===== config.mk =====
export PLATFORM = ihp-sg13g2
export DESIGN_NAME = img2col_row_serializer_flat
export DESIGN_NICKNAME = d
export VERILOG_FILES = /design/src/rtl/img2col_row_serializer_pkg.sv /design/src/rtl/img2col_row_serializer_if.sv /design/src/rtl/img2col_row_serializer.sv /design/src/flat_wrapper.sv
export SDC_FILE = /design/constraint.sdc
export NUM_CORES = 1
export LEC_CHECK = 0
export BUFFER_PORTS_ARGS = -buffer_cell sg13g2_buf_2
export CAP_MARGIN = 20
export CELL_PAD_IN_SITES_DETAIL_PLACEMENT = 1
export CELL_PAD_IN_SITES_GLOBAL_PLACEMENT = 1
export CORE_MARGIN = 20
export CORE_UTILIZATION = 24
export CTS_CLUSTER_DIAMETER = 50
export DETAILED_ROUTE_END_ITERATION = 10
export PLACE_DENSITY_LB_ADDON = 0.1
export SLEW_MARGIN = 20
export SYNTH_ARGS = -nofsm -noshare
export SYNTH_HDL_FRONTEND = slang
export SYNTH_SLANG_ARGS = --single-unit

===== constraint.sdc =====
create_clock -name clk -period 7 [get_ports clk]
set_clock_uncertainty 0.05 [all_clocks]
set_input_delay 0.7 -clock clk [delete_from_list [all_inputs] [get_ports clk]]
set_output_delay 0.7 -clock clk [all_outputs]
set_load 0.03 [all_outputs]

===== src/rtl/img2col_row_serializer_pkg.sv =====
// Shared types and sizing for the img2col row serializer.
// Optional feature macro: SER_LEN_EN (run-time row length, see clamp_len).
package img2col_pkg;

    localparam int DATA_WIDTH = 16;
    localparam int REG_NUM    = 20;
    localparam int IDX_W      = $clog2(REG_NUM);
    localparam int LEN_W      = $clog2(REG_NUM + 1);

    typedef logic [DATA_WIDTH-1:0] word_t;

    typedef enum logic {S_IDLE, S_SHIFT} ser_state_t;

    // A zero-length request still emits one word so every row carries a last beat.
    function automatic logic [LEN_W-1:0] clamp_len(input logic [LEN_W-1:0] req);
        if (req == '0) begin
            return LEN_W'(1);
        end
        if (req > LEN_W'(REG_NUM)) begin
            return LEN_W'(REG_NUM);
        end
        return req;
    endfunction

endpackage


===== src/rtl/img2col_row_serializer_if.sv =====
// Row-load and word-stream handshake bundle for the img2col row serializer.
// Optional feature macro: SER_LEN_EN (adds row_len).
interface img2col_ser_if;
    import img2col_pkg::*;

    // valid/ready: a transfer happens on a rising clk edge where both are high;
    // a source holding valid keeps its payload stable until that transfer.
    logic                  in_valid;
    logic                  in_ready;
    word_t                 in_row [REG_NUM];
`ifdef SER_LEN_EN
    logic [LEN_W-1:0]      row_len;
`endif
    logic                  out_valid;
    logic                  out_ready;
    word_t                 out_data;
    logic                  out_last;
    logic [IDX_W-1:0]      out_idx;

    modport slave (
`ifdef SER_LEN_EN
        input  row_len,
`endif
        input  in_valid, in_row, out_ready,
        output in_ready, out_valid, out_data, out_last, out_idx
    );

    modport master (
`ifdef SER_LEN_EN
        output row_len,
`endif
        output in_valid, in_row, out_ready,
        input  in_ready, out_valid, out_data, out_last, out_idx
    );

endinterface


===== src/rtl/img2col_row_serializer.sv =====
// Parallel-in / serial-out drain of one img2col row, one word per beat, no bubbles between rows.
// Optional feature macro: SER_LEN_EN (row length taken from row_len instead of REG_NUM).
module img2col_row_serializer
    import img2col_pkg::*;
(
    input  logic          clk,
    input  logic          rst,
    img2col_ser_if.slave  bus,
    output ser_state_t    state_o
);

    ser_state_t        state_q, state_d;
    logic [IDX_W-1:0]  idx_q, idx_d;
    logic [LEN_W-1:0]  len_q, len_d;
    word_t             buf_q [REG_NUM];

    logic              out_valid;
    logic              out_last;
    logic              in_ready;
    logic              load;
    word_t             out_data;

    always_ff @(posedge clk or posedge rst) begin
        if (rst) begin
            state_q <= S_IDLE;
            idx_q   <= '0;
            len_q   <= LEN_W'(REG_NUM);
            for (int i = 0; i < REG_NUM; i++) begin
                buf_q[i] <= '0;
            end
        end else begin
            state_q <= state_d;
            idx_q   <= idx_d;
            len_q   <= len_d;
            if (load) begin
                for (int i = 0; i < REG_NUM; i++) begin
                    buf_q[i] <= bus.in_row[i];
                end
            end
        end
    end

    always_comb begin
        state_d = state_q;
        idx_d   = idx_q;
        len_d   = len_q;
        if (load) begin
`ifdef SER_LEN_EN
            len_d = clamp_len(bus.row_len);
`else
            len_d = LEN_W'(REG_NUM);
`endif
        end
        case (state_q)
            S_IDLE: begin
                if (load) begin
                    state_d = S_SHIFT;
                    idx_d   = '0;
                end
            end
            S_SHIFT: begin
                if (bus.out_ready) begin
                    if (!out_last) begin
                        idx_d = idx_q + IDX_W'(1);
                    end else if (load) begin
                        // Final beat and next load share a cycle: zero-bubble row turnover.
                        idx_d = '0;
                    end else begin
                        state_d = S_IDLE;
                        idx_d   = '0;
                    end
                end
            end
            default: begin
                state_d = S_IDLE;
                idx_d   = '0;
            end
        endcase
    end

    always_comb begin
        out_valid = (state_q == S_SHIFT);
        out_last  = out_valid && (LEN_W'(idx_q) == (len_q - LEN_W'(1)));
        out_data  = out_valid ? buf_q[idx_q] : '0;
        in_ready  = !out_valid || (bus.out_ready && out_last);
        load      = bus.in_valid && in_ready;
    end

    assign bus.out_valid = out_valid;
    assign bus.out_last  = out_last;
    assign bus.out_data  = out_data;
    assign bus.out_idx   = idx_q;
    assign bus.in_ready  = in_ready;
    assign state_o       = state_q;

endmodule

===== src/flat_wrapper.sv =====
// flat-port wrapper written by rule: the top's interface ports become plain ports
module img2col_row_serializer_flat import img2col_pkg::*;
  (clk, rst, state_o, bus_in_valid, bus_in_row, bus_out_ready, bus_in_ready, bus_out_valid, bus_out_data, bus_out_last, bus_out_idx);
  img2col_ser_if bus_i ();
  input  logic clk;
  input  logic rst;
  output ser_state_t state_o;
  input wire logic [$bits(bus_i.in_valid)-1:0] bus_in_valid;
  input wire logic [$bits(bus_i.in_row)-1:0] bus_in_row;
  input wire logic [$bits(bus_i.out_ready)-1:0] bus_out_ready;
  output wire logic [$bits(bus_i.in_ready)-1:0] bus_in_ready;
  output wire logic [$bits(bus_i.out_valid)-1:0] bus_out_valid;
  output wire logic [$bits(bus_i.out_data)-1:0] bus_out_data;
  output wire logic [$bits(bus_i.out_last)-1:0] bus_out_last;
  output wire logic [$bits(bus_i.out_idx)-1:0] bus_out_idx;
  assign bus_i.in_valid = bus_in_valid;
  assign bus_i.in_row = {>>{bus_in_row}};
  assign bus_i.out_ready = bus_out_ready;
  assign bus_in_ready = bus_i.in_ready;
  assign bus_out_valid = bus_i.out_valid;
  assign bus_out_data = bus_i.out_data;
  assign bus_out_last = bus_i.out_last;
  assign bus_out_idx = bus_i.out_idx;
  img2col_row_serializer u_core (.clk(clk), .rst(rst), .bus(bus_i), .state_o(state_o));
endmodule

==> results.md <==
- VDD sags by at most around 2.2 mV.
- The detailed-routing iteration count for the pre-antenna-repair pass is 4.
- Dividing the synthesized area by the synthesized cell count gives between 20 and 30 sq um.
- The number of primary I/O pins is 349.
- The cell at the root of the clock tree is sg13g2_buf_16.
- The sum of Metal3 wire segment lengths after detailed routing is about 39000 um.
- In this run the power density over the cells is between 200 and 300 nW/um^2.
- Measured along the y axis, the die boundary spans ~380 um.
- The initial antenna violation count was 0.
- The insertion delay to the later sink of the worst-skew pair is around 360 ps.
- The total inserted antenna cells is 0.
- The synthesized design spends more area on one cell type than any other, namely sg13g2_dfrbpq_1.
- Counting instances, the worst hold path has a depth of 1.
- The number of tap cells inserted is 0.
- Once the clock tree was built, the setup fixing pass inserted 0 buffers.
- The final reports fail on fanout limit.
- After detailed routing, the total wire length is ~80000 um.
- The max-fanout violation count is 1.
- Data arrives at the worst endpoint at approximately 3200 ps.
- The number of max-cap violations is 0.
- The number of instances in the synthesized netlist is 1052.
- The starting DRC count in detailed routing is around 300.
- In this run the static leakage power is around 5300 nW.
- For the worst setup path, the data required time is roughly 6300 ps.
- For this block, wires on Metal2 add up to 41300 um.
- Adding up every negative setup slack in the final design gives 0 ps.
- The startpoint type of the worst setup path is a flip-flop.
- For the pin with the worst max-slew slack, the measured transition is 438 ps.
- The largest individual stage delay along the critical path comes from the cell sg13g2_buf_1.
- At the end of the flow the core is filled with cells to 30.5%.
- The count of antenna-violating nets left after detailed routing is 0.
- Counting I/O delays and the setup requirement, the final critical path takes ~4000 ps.
- The starting density of the core is about a quarter.
- For this run, the number of Yosys warnings is 1.
- The total number of vias is 9991.
- After detailed routing, the average wire length per cell comes to between 40 and 50 um.
- The area of the mapped netlist is between 20000 and 30000 sq um.
- Counting stages on the worst path, the most repeated cell is sg13g2_buf_1.
- In this run the tool buffered the top-level ports with ~350 buffer cells.
- The floorplan step set the die width to roughly 380 um.
- In this run the core area contains 90 standard-cell rows.
- In this run the tightest slew margin relative to its limit is roughly 83%.
- The critical setup path kind is reg2out.
- The register clock-pin slew on the reported worst setup and hold paths is ~20 ps.
- The number of gates resized after CTS is 0.
- After legalization and detailed placement, the total HPWL measured around 66000 um.
- After synthesis, the largest area contributor takes up 56.4% of total cell area.
- The first global-routing pass estimated 111000 um of wire.
- The min-delay analysis places its worst path in the category reg2reg.
- The run finished, with violations left.
- The number of pins exceeding their max-slew limit in the final report is 0.
- The maximum fanout along the worst path is 8.
- Synthesis produced a netlist with a net count of approximately 1400.
- The share of post-route cells with drive strength above 1 is just under 30%.
- The signal on the critical path passes through buf_1, buf_1, buf_1, buf_1, buf_1, mux4_1, mux2_1, nand2_1, nand3_1, buf_2.
- The synthesized design contains between 300 and 400 register bits.
- The number of unique standard cell types used by synthesis is 28.
- The worst setup path is captured at an output pin.
- The number of cells on the worst reg-to-reg path is 12.
- The overall routing resource usage is roughly 7.1%.
- TritonCTS built the clock tree.
- The count of filler cells inserted in the layout is roughly 7800.
- The length of routed Metal4 wiring is 359 um.
- The final count of hold timing violations is 0.
- The via count of the first global-routing pass is between 10000 and 15000.
- The TritonCTS buffer count is 93.
- The tree built by TritonCTS fans out to 326 sinks.
- Setup repair after global routing left no endpoint under its margin.
- Global routing finished with a remaining overflow of 0.
- The area enclosed by the die boundary is 147000 sq um.
- The largest buffer count on any clock path is 3.
- The number of remaining DRC errors is 0.
- The most used flip-flop cell after synthesis is sg13g2_dfrbpq_1.
- In the post-synthesis netlist, the biggest area contributors are sg13g2_dfrbpq_1 (56%), sg13g2_mux2_1 (22%), sg13g2_mux4_1 (6.5%).
- The core region is around 120000 sq um.
- The routability congestion estimate from global placement is ~0.56.
- After the last flow step, the layout net total stands at about 1900.
- The portion of the post-synthesis area used by sequential elements is a little under three fifths.
- After detailed routing, the number of vias per cell comes to 6.13.
- Entering global routing, the biggest net connects 17 pins.
- The number of setup violations in the final report is 0.
- The area growth from synthesis to layout is 25.8%.
- The biggest cell delay along the critical path is around 400 ps.
- The H-tree was split into 4 levels.
- After layout, the worst path uses approximately 56% of the clock period.
- The number of buffers added to fix hold violations after cts is 0.
- For this run, the top clock speed supported by timing is approximately 0.25 GHz.
-- critical path, delay by kind of cell (launching register included) --
family | cells | cell delay, ps
buffers and inverters | 6 | 1830
flip-flops | 1 | 230
multiplexers | 2 | 540
AND/OR/NAND/NOR | 2 | 220
-- cell families (layout without fill, tap and decap cells) --
kind of cell / after synthesis / in the layout / synth area share, %
XOR/XNOR: 2 / 2 / 0.103
AO/OA/AOI/OAI: 107 / 107 / 3.67
buffers and inverters: 84 / 661 / 7.26
flip-flops: 326 / 326 / 56.4
multiplexers: 384 / 384 / 28.0
AND/OR/NAND/NOR: 149 / 149 / 4.58
-- metal layers --
layer   vias to the layer above  track usage (%)
Metal1                     5289                -
Metal2                     4668             16.2
Metal4                        2                0
Metal3                       32             12.4
Metal5                        -                0
-- layout make-up --
type	count	area [sq um]	area share, %
multi-input combinational	642	10300	28.9
timing repair buffer	507	4310	12.1
clock buffer	107	4680	13.1
inverter	5	56.2	0.158
clock inverter	42	310	0.871
sequential	326	16000	44.8
-- synthesized netlist by cell type (5+ instances only) --
cell type,number
sg13g2_mux2_1,336
sg13g2_nand2_1,33
sg13g2_buf_1,21
sg13g2_mux4_1,48
sg13g2_buf_16,35
sg13g2_nand2b_1,67
sg13g2_o21ai_1,67
sg13g2_a22oi_1,32
sg13g2_buf_2,17
sg13g2_a21oi_1,5
sg13g2_dfrbpq_1,326
sg13g2_nand3_1,34
-- registers in the layout (all words and copies together) (netlist names) --
signal	flops
u_core.buf_q	320
u_core.bus.out_idx	5
u_core.bus.out_valid	1
-- cells in the final DEF, fill, tap and decap left out, drive strengths merged --
master / instances
nor2b: 1
nand4: 2
a22oi: 32
and3: 1
o21ai: 67
nor3: 1
a21o: 2
dfrbpq: 326
xnor2: 1
nand3: 34
mux2: 336
nand2b: 67
a21oi: 5
inv: 47
buf: 614
mux4: 48
and2: 5
xor2: 1
nand2: 33
nor4: 1
nor2: 4
a221oi: 1
-- metrics by stage --
step                      hold slack (ps)  cells  area, sq um  worst slack, ps  power [mW]
after floorplan                       247   1052        28300              549        5.56
after global placement                257   1480        30600             3430        6.32
after detailed placement              259   1480        30600             3330        6.31
after CTS                             265   1629        35600             2910        9.34
after global routing                  221   1629        35600             2550        9.67
final                                 262   1629        35600             3060        9.22
-- power by group --
group	switching, mW	internal [mW]	total [mW]
clock network	0.831	2.16	3.00
registers	0.331	3.77	4.10
logic	1.03	1.09	2.12
-- path summary, 6_finish.rpt --
path | start | end | slack, ps
worst max-delay path | u_core.bus.out_idx[0]$_DFFE_PP0P_ | bus_out_data[9] | 3060
worst min-delay path | u_core.buf_q[130]$_DFFE_PP0P_ | u_core.buf_q[130]$_DFFE_PP0P_ | 260
worst max register to register | u_core.bus.out_idx[2]$_DFFE_PP0P_ | u_core.buf_q[304]$_DFFE_PP0P_ | 4260
max in group asynchronous | rst | u_core.buf_q[314]$_DFFE_PP0P_ | 4480
min in group asynchronous | rst | u_core.buf_q[51]$_DFFE_PP0P_ | 670
worst min register to register | u_core.buf_q[130]$_DFFE_PP0P_ | u_core.buf_q[130]$_DFFE_PP0P_ | 260
No activity file was read; power rests on OpenSTA's default activity.
